## src/rtl/frontend_ftq_if.sv

```systemverilog
// Handshake bundle between the fetch target queue and its neighbours.
//   master : the BPU/IFU/backend side (drives enqueue, fetch_ready, commit, flush)
//   slave  : the FTQ itself (drives enq_ready, fetch_*, count, commit_err)
// Signals:
//   flush                     backend flush, squashes every uncommitted entry
//   enq_valid / enq_ready     BPU prediction handshake
//   enq_pc, enq_npc           fetch block PC and predicted next PC
//   enq_slot_valid/_idx       predicted branch slot
//   fetch_valid / fetch_ready IFU handshake
//   fetch_pc, fetch_npc,
//   fetch_slot_valid/_idx     presented entry contents
//   fetch_idx                 FTQ index of the presented entry
//   commit_cnt                entries retired by the backend this cycle
//   count                     occupied entries
//   commit_err                sticky commit-overrun flag
interface frontend_ftq_if #(
    parameter int unsigned PLEN            = 32,
    parameter int unsigned DEPTH           = 8,
    parameter int unsigned INSTR_PER_FETCH = 4,
    parameter int unsigned COMMIT_W        = 2
);
    localparam int unsigned IDX_W  = $clog2(DEPTH);
    localparam int unsigned SLOT_W = $clog2(INSTR_PER_FETCH);
    localparam int unsigned CNT_W  = $clog2(COMMIT_W + 1);

    logic              flush;
    logic              enq_valid;
    logic              enq_ready;
    logic [PLEN-1:0]   enq_pc;
    logic [PLEN-1:0]   enq_npc;
    logic              enq_slot_valid;
    logic [SLOT_W-1:0] enq_slot_idx;
    logic              fetch_valid;
    logic              fetch_ready;
    logic [PLEN-1:0]   fetch_pc;
    logic [PLEN-1:0]   fetch_npc;
    logic              fetch_slot_valid;
    logic [SLOT_W-1:0] fetch_slot_idx;
    logic [IDX_W-1:0]  fetch_idx;
    logic [CNT_W-1:0]  commit_cnt;
    logic [IDX_W:0]    count;
    logic              commit_err;

    modport master (
        output flush, enq_valid, enq_pc, enq_npc, enq_slot_valid, enq_slot_idx,
               fetch_ready, commit_cnt,
        input  enq_ready, fetch_valid, fetch_pc, fetch_npc, fetch_slot_valid,
               fetch_slot_idx, fetch_idx, count, commit_err
    );

    modport slave (
        input  flush, enq_valid, enq_pc, enq_npc, enq_slot_valid, enq_slot_idx,
               fetch_ready, commit_cnt,
        output enq_ready, fetch_valid, fetch_pc, fetch_npc, fetch_slot_valid,
               fetch_slot_idx, fetch_idx, count, commit_err
    );
endinterface

```

## src/rtl/frontend_ftq.sv

```systemverilog
// Fetch target queue: decouples BPU predictions from IFU/ICache fetch. Entries
// stay allocated until the backend commits them so each in-flight block keeps
// a stable index. Three wrap-bit pointers: head (commit), ifu (fetch), tail
// (enqueue), with head <= ifu <= tail modulo 2^(IDX_W+1).
// Ports:
//   clk_i  clock
//   rst_i  asynchronous active-high reset
//   bus    frontend_ftq_if slave modport (enqueue, fetch, commit, flush, status)
module frontend_ftq #(
    parameter int unsigned PLEN            = 32,
    parameter int unsigned DEPTH           = 8,
    parameter int unsigned INSTR_PER_FETCH = 4,
    parameter int unsigned COMMIT_W        = 2
) (
    input  logic          clk_i,
    input  logic          rst_i,
    frontend_ftq_if.slave bus
);
    localparam int unsigned IDX_W  = $clog2(DEPTH);
    localparam int unsigned SLOT_W = $clog2(INSTR_PER_FETCH);
    localparam int unsigned PTR_W  = IDX_W + 1;

    typedef struct packed {
        logic [PLEN-1:0]   pc;
        logic [PLEN-1:0]   npc;
        logic              slot_valid;
        logic [SLOT_W-1:0] slot_idx;
    } entry_t;

    entry_t mem_q [DEPTH];

    logic [PTR_W-1:0] head_q, head_d;
    logic [PTR_W-1:0] ifu_q, ifu_d;
    logic [PTR_W-1:0] tail_q, tail_d;
    logic             err_q, err_d;

    logic [PTR_W-1:0] count;
    logic [PTR_W-1:0] in_flight;
    logic             full;
    logic             enq_fire;
    logic             fetch_fire;
    logic             overrun;
    entry_t           rd_entry;
    entry_t           wr_entry;

    assign count     = tail_q - head_q;
    assign in_flight = ifu_q - head_q;
    assign full      = (count == PTR_W'(DEPTH));

    // Handshake qualifiers depend only on registered state and flush.
    assign bus.enq_ready   = !full && !bus.flush;
    assign bus.fetch_valid = (ifu_q != tail_q) && !bus.flush;
    assign enq_fire        = bus.enq_valid && bus.enq_ready;
    assign fetch_fire      = bus.fetch_valid && bus.fetch_ready;

    assign rd_entry             = mem_q[ifu_q[IDX_W-1:0]];
    assign bus.fetch_pc         = rd_entry.pc;
    assign bus.fetch_npc        = rd_entry.npc;
    assign bus.fetch_slot_valid = rd_entry.slot_valid;
    assign bus.fetch_slot_idx   = rd_entry.slot_idx;
    assign bus.fetch_idx        = ifu_q[IDX_W-1:0];
    assign bus.count            = count;
    assign bus.commit_err       = err_q;

    assign wr_entry = '{pc:         bus.enq_pc,
                        npc:        bus.enq_npc,
                        slot_valid: bus.enq_slot_valid,
                        slot_idx:   bus.enq_slot_idx};

    // Committing past the fetch pointer (or an out-of-range count) clamps head
    // to ifu and latches the error flag.
    assign overrun = (32'(bus.commit_cnt) > COMMIT_W) ||
                     (32'(bus.commit_cnt) > 32'(in_flight));

    always_comb begin
        head_d = overrun ? ifu_q : head_q + PTR_W'(bus.commit_cnt);
        ifu_d  = ifu_q;
        tail_d = tail_q;
        err_d  = err_q | overrun;
        if (bus.flush) begin
            // Commit is applied first, then every uncommitted entry is dropped.
            ifu_d  = head_d;
            tail_d = head_d;
        end else begin
            if (fetch_fire) ifu_d = ifu_q + PTR_W'(1);
            if (enq_fire)   tail_d = tail_q + PTR_W'(1);
        end
    end

    always_ff @(posedge clk_i or posedge rst_i) begin
        if (rst_i) begin
            head_q <= '0;
            ifu_q  <= '0;
            tail_q <= '0;
            err_q  <= 1'b0;
        end else begin
            head_q <= head_d;
            ifu_q  <= ifu_d;
            tail_q <= tail_d;
            err_q  <= err_d;
        end
    end

    // Storage is not reset; occupancy is tracked entirely by the pointers.
    always_ff @(posedge clk_i) begin
        if (enq_fire) mem_q[tail_q[IDX_W-1:0]] <= wr_entry;
    end
endmodule

```

## src/flat_wrapper.sv

```systemverilog
// flat-port wrapper written by rule: the top's interface ports become plain ports
module frontend_ftq_flat 
#(
    parameter int unsigned PLEN            = 32,
    parameter int unsigned DEPTH           = 8,
    parameter int unsigned INSTR_PER_FETCH = 4,
    parameter int unsigned COMMIT_W        = 2
)
  (clk_i, rst_i, bus_flush, bus_enq_valid, bus_enq_pc, bus_enq_npc, bus_enq_slot_valid, bus_enq_slot_idx, bus_fetch_ready, bus_commit_cnt, bus_enq_ready, bus_fetch_valid, bus_fetch_pc, bus_fetch_npc, bus_fetch_slot_valid, bus_fetch_slot_idx, bus_fetch_idx, bus_count, bus_commit_err);
  frontend_ftq_if #(.PLEN(PLEN), .DEPTH(DEPTH), .INSTR_PER_FETCH(INSTR_PER_FETCH), .COMMIT_W(COMMIT_W)) bus_i ();
  input  logic clk_i;
  input  logic rst_i;
  input wire logic [$bits(bus_i.flush)-1:0] bus_flush;
  input wire logic [$bits(bus_i.enq_valid)-1:0] bus_enq_valid;
  input wire logic [$bits(bus_i.enq_pc)-1:0] bus_enq_pc;
  input wire logic [$bits(bus_i.enq_npc)-1:0] bus_enq_npc;
  input wire logic [$bits(bus_i.enq_slot_valid)-1:0] bus_enq_slot_valid;
  input wire logic [$bits(bus_i.enq_slot_idx)-1:0] bus_enq_slot_idx;
  input wire logic [$bits(bus_i.fetch_ready)-1:0] bus_fetch_ready;
  input wire logic [$bits(bus_i.commit_cnt)-1:0] bus_commit_cnt;
  output wire logic [$bits(bus_i.enq_ready)-1:0] bus_enq_ready;
  output wire logic [$bits(bus_i.fetch_valid)-1:0] bus_fetch_valid;
  output wire logic [$bits(bus_i.fetch_pc)-1:0] bus_fetch_pc;
  output wire logic [$bits(bus_i.fetch_npc)-1:0] bus_fetch_npc;
  output wire logic [$bits(bus_i.fetch_slot_valid)-1:0] bus_fetch_slot_valid;
  output wire logic [$bits(bus_i.fetch_slot_idx)-1:0] bus_fetch_slot_idx;
  output wire logic [$bits(bus_i.fetch_idx)-1:0] bus_fetch_idx;
  output wire logic [$bits(bus_i.count)-1:0] bus_count;
  output wire logic [$bits(bus_i.commit_err)-1:0] bus_commit_err;
  assign bus_i.flush = bus_flush;
  assign bus_i.enq_valid = bus_enq_valid;
  assign bus_i.enq_pc = bus_enq_pc;
  assign bus_i.enq_npc = bus_enq_npc;
  assign bus_i.enq_slot_valid = bus_enq_slot_valid;
  assign bus_i.enq_slot_idx = bus_enq_slot_idx;
  assign bus_i.fetch_ready = bus_fetch_ready;
  assign bus_i.commit_cnt = bus_commit_cnt;
  assign bus_enq_ready = bus_i.enq_ready;
  assign bus_fetch_valid = bus_i.fetch_valid;
  assign bus_fetch_pc = bus_i.fetch_pc;
  assign bus_fetch_npc = bus_i.fetch_npc;
  assign bus_fetch_slot_valid = bus_i.fetch_slot_valid;
  assign bus_fetch_slot_idx = bus_i.fetch_slot_idx;
  assign bus_fetch_idx = bus_i.fetch_idx;
  assign bus_count = bus_i.count;
  assign bus_commit_err = bus_i.commit_err;
  frontend_ftq #(.PLEN(PLEN), .DEPTH(DEPTH), .INSTR_PER_FETCH(INSTR_PER_FETCH), .COMMIT_W(COMMIT_W)) u_core (.clk_i(clk_i), .rst_i(rst_i), .bus(bus_i));
endmodule
```

## config.mk

```make
export PLATFORM = ihp-sg13g2
export DESIGN_NAME = frontend_ftq_flat
export DESIGN_NICKNAME = d
export VERILOG_FILES = /design/src/rtl/frontend_ftq_if.sv /design/src/rtl/frontend_ftq.sv /design/src/flat_wrapper.sv
export SDC_FILE = /design/constraint.sdc
export NUM_CORES = 1
export LEC_CHECK = 0
export BUFFER_PORTS_ARGS = -buffer_cell sg13g2_buf_2
export CORE_UTILIZATION = 55
export DETAILED_ROUTE_END_ITERATION = 8
export GPL_ROUTABILITY_DRIVEN = 0
export PLACE_DENSITY = 0.86
export SLEW_MARGIN = 10
export SYNTH_ARGS = -nofsm -noshare
export SYNTH_HDL_FRONTEND = slang
export SYNTH_SLANG_ARGS = --single-unit
```

## constraint.sdc

```tcl
create_clock -name clk_i -period 1.35 [get_ports clk_i]
set_input_delay 0.0675 -clock clk_i [delete_from_list [all_inputs] [get_ports clk_i]]
set_output_delay 0.0675 -clock clk_i [all_outputs]
set_load 0.01 [all_outputs]
```

# Word-level counts from Yosys, hierarchy flattened

Memory sizes are Yosys's and may differ from the RTL's.
Cells that the tools add are included.

Bitwise logic cells: 1
$add $sub $neg: 5
Magnitude comparators: 2
Multiplexer cells: 7
Eq/ne operators: 2
Reductions and logical operators: 9

Operator list:

| cell                                                  | number |
|---|---|
| two-way mux 4 bit                                     | 5 |
| adder 4 x 1 -> 4 bit (second input constant)          | 2 |
| subtractor 4 bit                                      | 2 |
| adder 4 x 2 -> 4 bit                                  | 1 |
| == test 4 bit (second input constant)                 | 1 |
| greater-than comparator 2 x 4 -> 1 bit                | 1 |
| logical AND 1 bit                                     | 4 |
| != test 4 bit                                         | 1 |
| nonzero test 2 bit                                    | 2 |
| greater-than comparator 2 bit (second input constant) | 1 |
| zero test 1 bit                                       | 2 |
| two-way mux 1 bit                                     | 2 |
| logical OR 1 bit                                      | 1 |
| bitwise OR 1 bit                                      | 1 |

Memories: 1
Output and inout port bits: 77
Input port bits: 74
Memory bits (writable): 536
Register bits after elaboration: 13
Logic and storage cells: 31

Memory list:

| name         | words | bits a word | read ports | clocked after memory_dff | wr ports | RTL line           | RTL |
|---|---|---|---|---|---|---|---|
| u_core.mem_q | 8     | 67          | 1          | 0                        | 1        | frontend_ftq.sv:30 | `entry_t mem_q [DEPTH];` |

# Depth between registers and ports, before layout

Gate-level depths: netlist of run 1.

Depth after elaboration: 7
Mapped depth: 12

# Least setup slack after synthesis of run 1

No wires, ideal clock.

Path type: reg2reg
From: register u_core.head_q[0]
To: memory u_core.mem_q[7][56] (netlist name)
Setup time: 0.118 ns
Data required time: 1.232 ns
Setup slack: -0.124 ns
Data arrival time: 1.356 ns
Buffers on the path: 5
Stages on the path, launching flop included: 12
Period minus slack after synthesis: 1.474 ns
Cells stage by stage: dfrbpq_1 buf_8 nand2b_2 o21ai_1 mux2_2 a21o_2 buf_8 and2_1 buf_8 buf_16 buf_8 mux2_1

Word-level cells in the longest chain between the ends: 7

RTL lines:

| item                                    | RTL line            | RTL |
|---|---|---|
| from (decl)                             | frontend_ftq.sv:32  | `logic [PTR_W-1:0] head_q, head_d;` |
| from (signal assigned)                  | frontend_ftq.sv:92  | `head_q <= '0;` |
| from (signal assigned)                  | frontend_ftq.sv:97  | `head_q <= head_d;` |
| subtractor 4 bit                        | frontend_ftq.sv:46  | `assign count = tail_q - head_q;` |
| == test 4 bit                           | frontend_ftq.sv:48  | `assign full = (count == PTR_W'(DEPTH));` |
| zero test 1 bit                         | frontend_ftq.sv:51  | `assign bus.enq_ready = !full && !bus.flush;` |
| logical AND 1 bit                       | frontend_ftq.sv:51  |  |
| logical AND 1 bit                       | frontend_ftq.sv:53  | `assign enq_fire = bus.enq_valid && bus.enq_ready;` |
| two-way mux 1 bit                       | frontend_ftq.sv:106 | `if (enq_fire) mem_q[tail_q[IDX_W-1:0]] <= wr_entry;` |
| two-way mux 1 bit (not written as such) | frontend_ftq.sv:106 |  |
| to (decl)                               | frontend_ftq.sv:30  |  |

Every way passes these cells.

# Worst setup path in the final report of run 1

From: register u_core.tail_q[0]
To: memory u_core.mem_q[1][64] (netlist name)

Word-level cells in the longest chain between the ends: 7

RTL lines:

| item                                    | RTL line            | RTL |
|---|---|---|
| from (decl)                             | frontend_ftq.sv:34  | `logic [PTR_W-1:0] tail_q, tail_d;` |
| from (signal assigned)                  | frontend_ftq.sv:99  | `tail_q <= tail_d;` |
| subtractor 4 bit                        | frontend_ftq.sv:46  |  |
| == test 4 bit                           | frontend_ftq.sv:48  |  |
| zero test 1 bit                         | frontend_ftq.sv:51  |  |
| logical AND 1 bit                       | frontend_ftq.sv:51  |  |
| logical AND 1 bit                       | frontend_ftq.sv:53  |  |
| two-way mux 1 bit                       | frontend_ftq.sv:106 |  |
| two-way mux 1 bit (not written as such) | frontend_ftq.sv:106 |  |

Parallel ways exist; a longest one is shown, timed or not.

==> results of run 1 <==
## repair_timing
action | in CTS | in global routing
pin swaps | 250 | 50
resized for setup | 521 | 140
setup buffers | 82 | 60
hold buffers | 68 | 0
setup endpoints to repair | 614 | 620
hold endpoints to repair | 222 | 0
## worst reg2reg max path, delay by kind of cell, from the launching register on
kind | cells | stage delay (ns)
buffers and inverters | 5 | 0.60
flip-flops | 1 | 0.19
AND/OR/NAND/NOR | 2 | 0.30
multiplexers | 1 | 0.20
AO/OA/AOI/OAI | 3 | 0.53
## cells in the mapped netlist
cell        n  area share [%]
nor2b_2     1           0.024
a21o_1    404             9.5
nand3b_1    2           0.047
tiehi       1           0.013
mux2_1    145             4.9
and2_1      6            0.10
nand2b_1   76             1.3
nor2_1     10            0.13
buf_8      30             1.3
nor2b_1    10            0.17
inv_1       8           0.081
mux2_2      1           0.037
nor4_1    302             6.1
a22oi_1     1           0.020
and3_1      1           0.024
buf_16     21             1.8
xnor2_1    12            0.32
xor2_1      9            0.24
nand2b_2    1           0.027
o21ai_1   144             2.4
nor3_1     10            0.17
or2_1       1           0.017
dfrbpq_1  549              50
mux4_1    134             9.5
nand2_2     1           0.020
a21oi_1     4           0.067
buf_2      38            0.64
nor4_2    100             4.0
nand3_1    10            0.17
nand2_1   156             2.1
a221oi_1    5            0.13
buf_4      69             1.9
a21o_2      1           0.027
buf_1     211             2.8
## cell type report
class / count / area share, %
Inverter: 8 / 0.0652
Multi-Input combinational cell: 1547 / 31.2
Sequential cell: 549 / 35.8
Timing Repair Buffer: 871 / 21.8
Tie cell: 536 / 5.18
Clock buffer: 98 / 5.89
## per-stage QoR
step / TNS, ns / instance area, µm²
global route: -273.46 / 75100
floorplan: -22.68 / 58500
detailed placement: -88.46 / 61200
finish: -249.69 / 75100
CTS: -91.75 / 73500
global placement: -72.08 / 61100
## power breakdown
| group | switching (µW) | internal (µW) |
|---|---|---|
| sequential | 3520 | 32400 |
| combinational | 16700 | 21000 |
| clock | 5540 | 10500 |
## registers in the layout (all words and copies together), names as in the netlist
signal,count
u_core.mem_q,536
u_core.head_q,4
u_core.ifu_q,4
u_core.tail_q,4
u_core.bus.commit_err,1
## worst paths after layout
path / endpoint / slack (ns) / cells past startpoint
worst max-delay path: u_core.mem_q[1][64] / -0.61 / 11
worst min-delay path: u_core.ifu_q[0] / 0.09 / 4
worst max register to register: u_core.mem_q[1][64] / -0.61 / 11
worst min register to register: u_core.mem_q[5][34] / 0.30 / 2
max in group asynchronous: u_core.head_q[1] / 0.86 / 3
min in group asynchronous: u_core.bus.commit_err / 0.22 / 2
## cells by family (layout without fill, tap and decap cells)
family / after synthesis / in the layout / synth area share (%)
AND/OR/NAND/NOR: 687 / 687 / 14.4
AO/OA/AOI/OAI: 559 / 559 / 12.2
flip-flops: 549 / 549 / 49.9
buffers and inverters: 377 / 977 / 8.50
multiplexers: 280 / 280 / 14.4
XOR/XNOR: 21 / 21 / 0.566
other: 1 / 536 / 0.0135
## cell usage in the layout, fill, tap and decap left out, types with 7 or more instances in the layout
| cell type | count |
|---|---|
| dlygate4sd3_1 | 68 |
| nand3_1 | 10 |
| mux2_1 | 140 |
| buf_2 | 235 |
| tiehi | 536 |
| nand2_1 | 155 |
| inv_1 | 7 |
| dfrbpq_2 | 7 |
| buf_8 | 113 |
| nand2b_1 | 76 |
| buf_16 | 275 |
| buf_1 | 222 |
| mux4_1 | 134 |
| buf_4 | 56 |
| a21o_1 | 403 |
| nor4_2 | 189 |
| nor2_1 | 7 |
| xor2_1 | 9 |
| xnor2_1 | 12 |
| dfrbpq_1 | 542 |
| o21ai_1 | 144 |
| nor4_1 | 213 |
## layer usage
metal	vias to the layer above	routed length, µm
Metal5	-	281
Metal1	11600	-
Metal4	47	26000
Metal3	2840	61100
Metal2	14000	82600
==> flow_results.org, run 1 <==
** Flow run
- Maximum capacitance violations :: 0

** Finish
- Non-filler instance count after layout :: around 3600
- Number of fill cells :: ~2800
- The multi-input combinational cells in the finished layout cover a total of between 0.02 and 0.025 mm².
- Fraction of final layout cells sized beyond drive strength 1 :: between 20% and 30%
- At the end of the flow, the number of nets in the layout was roughly 3700.
- The repair_antennas step left the layout with diodes totalling 0.
- Relative to the synthesized area, the layout overhead comes to 39.4%.
- Measured on the finished design, the core utilization comes to between 70% and 80%.
- Storage cell area :: 0.0269 mm²

** Global route
- GRT Max-Usage Layer :: Metal2
- In the global route stage, overall resource usage came out at ~16%.
- Global routing usage on Metal3 :: 21.2%
- For this run the aggregate overflow at the end of global routing stands at 0.
- Global routing consumed, on the Metal4 layer, 3.48% of the routing resources.
- Global-route wire length before repair :: 226000 µm
- The number of global-route vias before repair was 26500.
- Metal2 demand-to-capacity share in global routing :: between 40% and 50%
- Entering global routing, the biggest net connects 17 pins.
- The number of antenna violations at the first check in global routing was 0.

** STA
- The number of max-fanout violations in the final report was 1.
- Hold Violations, Final :: 0
- Max-Slew Margin vs Limit :: 83.7%
- The number of max-slew violations in the final report came to 0.
- Largest clock skew in the final design :: 0.00736 ns
- Post-route setup slack :: -0.607 ns
- RSZ-0062 raised after global routing :: true
- Transition time at the pin with the least slew margin :: 0.408 ns
- Dividing the final minimum period by the clock period gives 145%.
- Achievable frequency :: 511 MHz
- Setup violations remaining at the end of the flow were counted as 619.
- Shortest period the worst path allows :: 1.96 ns
- The tightest hold path in the finished design has a slack of 0.0903 ns.

** Setup path
- Along the worst path, the maximum fanout reaches 8.
- Top cell family by delay on the critical path :: buffers and inverters
- Data on the critical path arrives at its endpoint at roughly 2.2 ns.
- The worst setup path is launched from a flop.
- On the worst path, the slowest cell contributes a delay of between 0.2 and 0.25 ns.
- The critical path goes through nand2b_2 > o21ai_1 > mux2_2 > buf_2 > a21o_2 > buf_1 > nand3_1 > buf_2 > buf_16 > buf_16 > a21o_1.
- Crit path buffers/inverters :: 5
- Launching point of the worst reg2reg path :: u_core.tail_q[0]
- Kind of critical path :: flop to flop
- Critical Path Sink Type :: flop
- Data on the critical path is required at its endpoint by 1.56 ns.
- Crit path from :: u_core.tail_q[0]
- Cell with the biggest individual delay on the critical path :: o21ai_1

** Die
- The die is roughly 350 µm wide.
- 151 I/O pins were placed.
- The core region is between 0.09 and 0.1 mm².
- Number of well taps :: 0
- The die covers 0.121 mm².
- After floorplanning, the core was divided into 82 placement rows.
- Overall die height :: 348 µm
- For this configuration, the core starts out at a cell density of around 56%.

** Routing
- After detailed routing, the total wire length is 170000 µm.
- Routed wirelength normalized by instance count :: between 40 and 50 µm
- Count of TritonRoute iterations in the first routing pass :: 5
- Across all layers, the routed design uses between 20000 and 30000 vias.
- For this run, design rule violations remaining after detail routing come to 0.
- The detailed router finished its first iteration with 3072 violations.
- Final ANT Viol Nets :: 0
- In the routed layout, each cell is associated on average with a via count of between 7 and 8.

** Synth
- In this run, distinct cell masters in the synthesized netlist total 34.
- The cell area that synthesis handed to floorplanning was between 0.05 and 0.06 mm².
- Synthesis handed over a netlist of 2474 instances.
- Proportion of synthesized chip area in sequential cells :: 49.9%
- Mean instance size in the synthesized netlist :: ~22 µm²
- Synthesis inferred 549 register bits.
- For this run, the number of Yosys warnings is 1.

** Power and ir drop
- The analysis attributes to cell leakage a power of 2.27 µW.
- Peak VDD IR :: 18800 µV
- Total power :: approximately 90000 µW
- Power spread over the standard cell area amounts to 1190 mW/mm².

** Place
- Buffers placed on the I/O ports in this run total 150.
- Before CTS, the worst setup slack after placement is -0.501 ns.
- The number of placed instances, taps included, is 3321.
- After legalization and detailed placement, the total HPWL measured 87900 µm.

** Status
- The checks that failed: fanout limit, setup timing.
- Result of the run :: finished, violations left

** Clocking
- Number of sinks handled by clock tree synthesis :: approximately 550
- TritonCTS Buffers :: 86
- Clock-pin slew was measured on the worst setup and hold paths at approximately 0.03 ns.
- Buffer type at the clock tree root :: buf_16
- TritonCTS built the clock tree.
- The clock passes through at most 3 buffers.
- Number of H-tree levels :: 4
- Clock insertion delay at the later pin of the skew report :: about 0.34 ns

** Hold path
- The startpoint identified for the worst hold timing path is bus_fetch_ready.
- Path class of the lowest-slack min-delay path :: input port to flop
(Power assumes the default switching activity.)
==> run 2, diff against run 1 <==
--- a/config.mk
+++ b/config.mk
@@ -7,9 +7,11 @@
 export LEC_CHECK = 0
 export BUFFER_PORTS_ARGS = -buffer_cell sg13g2_buf_2
 export CORE_UTILIZATION = 55
+export CTS_BUF_LIST = sg13g2_buf_16
 export DETAILED_ROUTE_END_ITERATION = 8
 export GPL_ROUTABILITY_DRIVEN = 0
 export PLACE_DENSITY = 0.86
+export SETUP_SLACK_MARGIN = 0.2
 export SLEW_MARGIN = 10
 export SYNTH_ARGS = -nofsm -noshare
 export SYNTH_HDL_FRONTEND = slang
==> run 2 against run 1 <==
Compared with the run above: the run still ends with fanout limit, setup timing unresolved; clock power about the same; combinational power up 6.6%; die area stayed put; hold slack better by 0.0083 ns; routed wire length rose by 4.5%; clock skew grew 0.0039 ns; count of clock-buffer cells in the layout down 1; cell area up 2.6%; fmax is 2.5% higher; global-route usage shrank 1.8 points; power increased by 3.0%; largest cell class unchanged; highest routed layer unchanged.
==> flow_results.org, run 2 (synthesis gave the netlist of run 1 again) <==
** Routing
- Detail-routed via count per cell :: 7.88 (about the same)
- The final antenna-violating net count was 0 (unchanged).
- The residual DRC count is 0 (unchanged).
- The detailed-route wire length is 178000 µm (+4.5%).
- The detailed-route via count came to 28900 (+1.6%).
- The routed wirelength normalized by instance count came to 48.5 µm (+2.9%).
- The starting DRC count in detailed routing is 3567 (+16%).
- The detailed-routing iteration count for the pre-antenna-repair pass came to 5 (unchanged).

** Setup path
- Arrival time reported for the critical path endpoint :: 2.13 ns (-0.03 ns)
- The worst setup path is launched from a flop.
- The largest driver fanout on the critical path is 8 (unchanged).
- Required time at the worst-slack endpoint :: 1.57 ns (about the same)
- Kind of critical path :: flop to flop
- Critical Path Sink Type :: flop

** Clocking
- Clock slew at the register clock pins of the worst setup and hold paths :: 0.03 ns (about the same)
- TritonCTS built the clock tree.
- Buffer type at the clock tree root :: buf_16
- The total clock buffers created by CTS is 86 (unchanged).
- The total number of H-tree levels was 4 (unchanged).
- Clock insertion delay at the later pin of the skew report :: 0.34 ns (about the same)
- Number of sinks handled by clock tree synthesis :: 549 (unchanged)
- Bufs on Longest Clock Path :: 3 (unchanged)

** Global route
- The total overflow reported by the global router is 0 (unchanged).
- The number of global-route vias before repair came to 25600 (-3.5%).
- Global-route wire length before repair :: 205000 µm (-9.2%)
- The number of antenna violations at the first check in global routing was 0 (unchanged).
- The total routing resource utilization after global routing was 14.5% (-1.8 points).
- Maximum number of pins on one net before global-route repair :: 17 (unchanged)

** Power and ir drop
- Peak VDD IR :: 40100 µV (+110%)
- Power density over cell area :: 1200 mW/mm² (+0.37%)
- Leak :: 2.20 µW (-3.2%)

** Place
- Worst setup timing slack at the placement stage :: -0.378 ns (+0.123 ns)
- The placed wire-length estimate was 89500 µm (+1.9%).
- PortBufs :: 150 (unchanged)

** Die
- The core region area is 0.0969 mm² (unchanged).
- Cell Rows :: 82 (unchanged)
- The starting utilization of the core area was 55.6% (unchanged).
- The number of top-level pins is 151 (unchanged).
- Floorplan die area :: 0.121 mm² (unchanged)
- The horizontal die dimension was 348 µm (unchanged).
- Number of well taps :: 0 (unchanged)
- The die span in y came to 348 µm (unchanged).

** Finish
- Most common library cell in the layout ignoring fill and taps :: dfrbpq_1
- The count of inserted antenna diode cells is 0 (unchanged).
- Relative to the synthesized area, the layout overhead comes to 43.0%.
- The number of nets in the final layout is 3729 (+1.5%).
- Storage cell area :: 0.0269 mm² (about the same)
- The layout cell share with drive strength beyond 1 was 26.5% (+1.4 points).
- Commonest cells after routing, fill and taps aside :: dfrbpq_1, tiehi, a21o_1
- The multi-input logic area came to 0.0240 mm² (+2.4%).
- The flip-flop count of the largest register after layout is 536 (unchanged).
- The fill cell total of the finished layout is 2658 (-5.8%).

** Status
- The run finished, with violations left.
- Violated checks :: fanout limit, setup timing

** STA
- Hold Violations, Final :: 0 (unchanged)
- Max-fanout violation count :: 1 (unchanged)
- The max-slew headroom at the worst pin is 85.7% (+2.0 points).
- The final setup violation count is 619 (unchanged).
- Setup repair after global routing could not meet its margin everywhere.
- The number of max-slew violations in the final report is 0 (unchanged).
- Largest clock skew in the final design :: 0.0113 ns (+0.00392 ns)
- Shortest period the worst path allows :: 1.91 ns (-0.0475 ns)
- The post-route worst setup slack was -0.559 ns (+0.0475 ns).
- Period utilisation layout :: 141% (-3.5 points)
- The slew at the pin with the worst max-slew slack is 0.357 ns (-0.0506 ns).
- The fmax was 524 MHz (+2.5%).
- The worst hold-check slack came to 0.0986 ns (+0.00832 ns).

** Hold path
- The path class of the tightest hold or removal check is input port to flop.

** Flow run
- Maximum capacitance violations :: 0 (unchanged)
run 2: layout make-up:
type | instances | area share [%]
timing repair buffer | 927 | 23.1
inverter | 8 | 0.0565
multi-input combinational | 1547 | 31.2
clock buffer | 97 | 5.71
tie | 536 | 5.05
clock inverter | 1 | 0.0141
sequential | 549 | 34.9
run 2: layer usage:
metal	wire [µm]	GRT usage, %
Metal2	84400	37.4
Metal3	63200	20.2
Metal4	29700	2.46
Metal5	364	0
run 2: what timing repair did:
| action | CTS | global route |
|---|---|---|
| gates resized for setup | 327 | 436 |
| hold endpoints to repair | 254 | 0 |
| pin swaps | 15 | 208 |
| endpoints found under the setup margin | 624 | 624 |
| setup buffers | 74 | 94 |
| hold buffers | 70 | 0 |
run 2: critical path, stage by stage, from the launching register on:
cell and delay [ns]:
dfrbpq_1 0.27, nand2b_1 0.21, nand2_1 0.11, mux2_2 0.14, buf_1 0.09, a21o_2 0.16
buf_1 0.11, nand3_1 0.16, buf_2 0.15, buf_16 0.10, buf_16 0.08, buf_8 0.07
a21o_1 0.12
run 2: path summary, 6_finish.rpt:
| check | startpoint | end | slack [ns] | cells past startpoint |
|---|---|---|---|---|
| worst min-delay path | bus_fetch_ready | u_core.ifu_q[1] | 0.1 | 4 |
| max in group asynchronous | rst_i | u_core.tail_q[2] | 0.86 | 3 |
| worst max-delay path | u_core.tail_q[2] | u_core.mem_q[2][57] | -0.56 | 12 |
| worst min register to register | u_core.mem_q[5][56] | u_core.mem_q[5][56] | 0.30 | 2 |
| worst max register to register | u_core.tail_q[2] | u_core.mem_q[2][57] | -0.56 | 12 |
| min in group asynchronous | rst_i | u_core.head_q[0] | 0.13 | 2 |
run 2: power breakdown:
group          internal [µW]  total [µW]  switching, µW
Combinational          22600       40200          17600
Sequential             32400       36100           3660
Clock                  10400       16100           5630
run 2: per-stage QoR:
stage                     TNS, ns  total power (µW)  std cells  util (%)  instance area, µm²
after detailed placement  -116.04             62300       3329      63.2               61200
final                     -232.36             92300       3665      79.6               77100
after global routing      -255.04             94500       3665      79.6               77100
after floorplan            -23.70             53800       3009         -               58700
after CTS                 -114.01             82800       3571      73.1               70800
after global placement     -54.71             60900       3327      63.2               61200
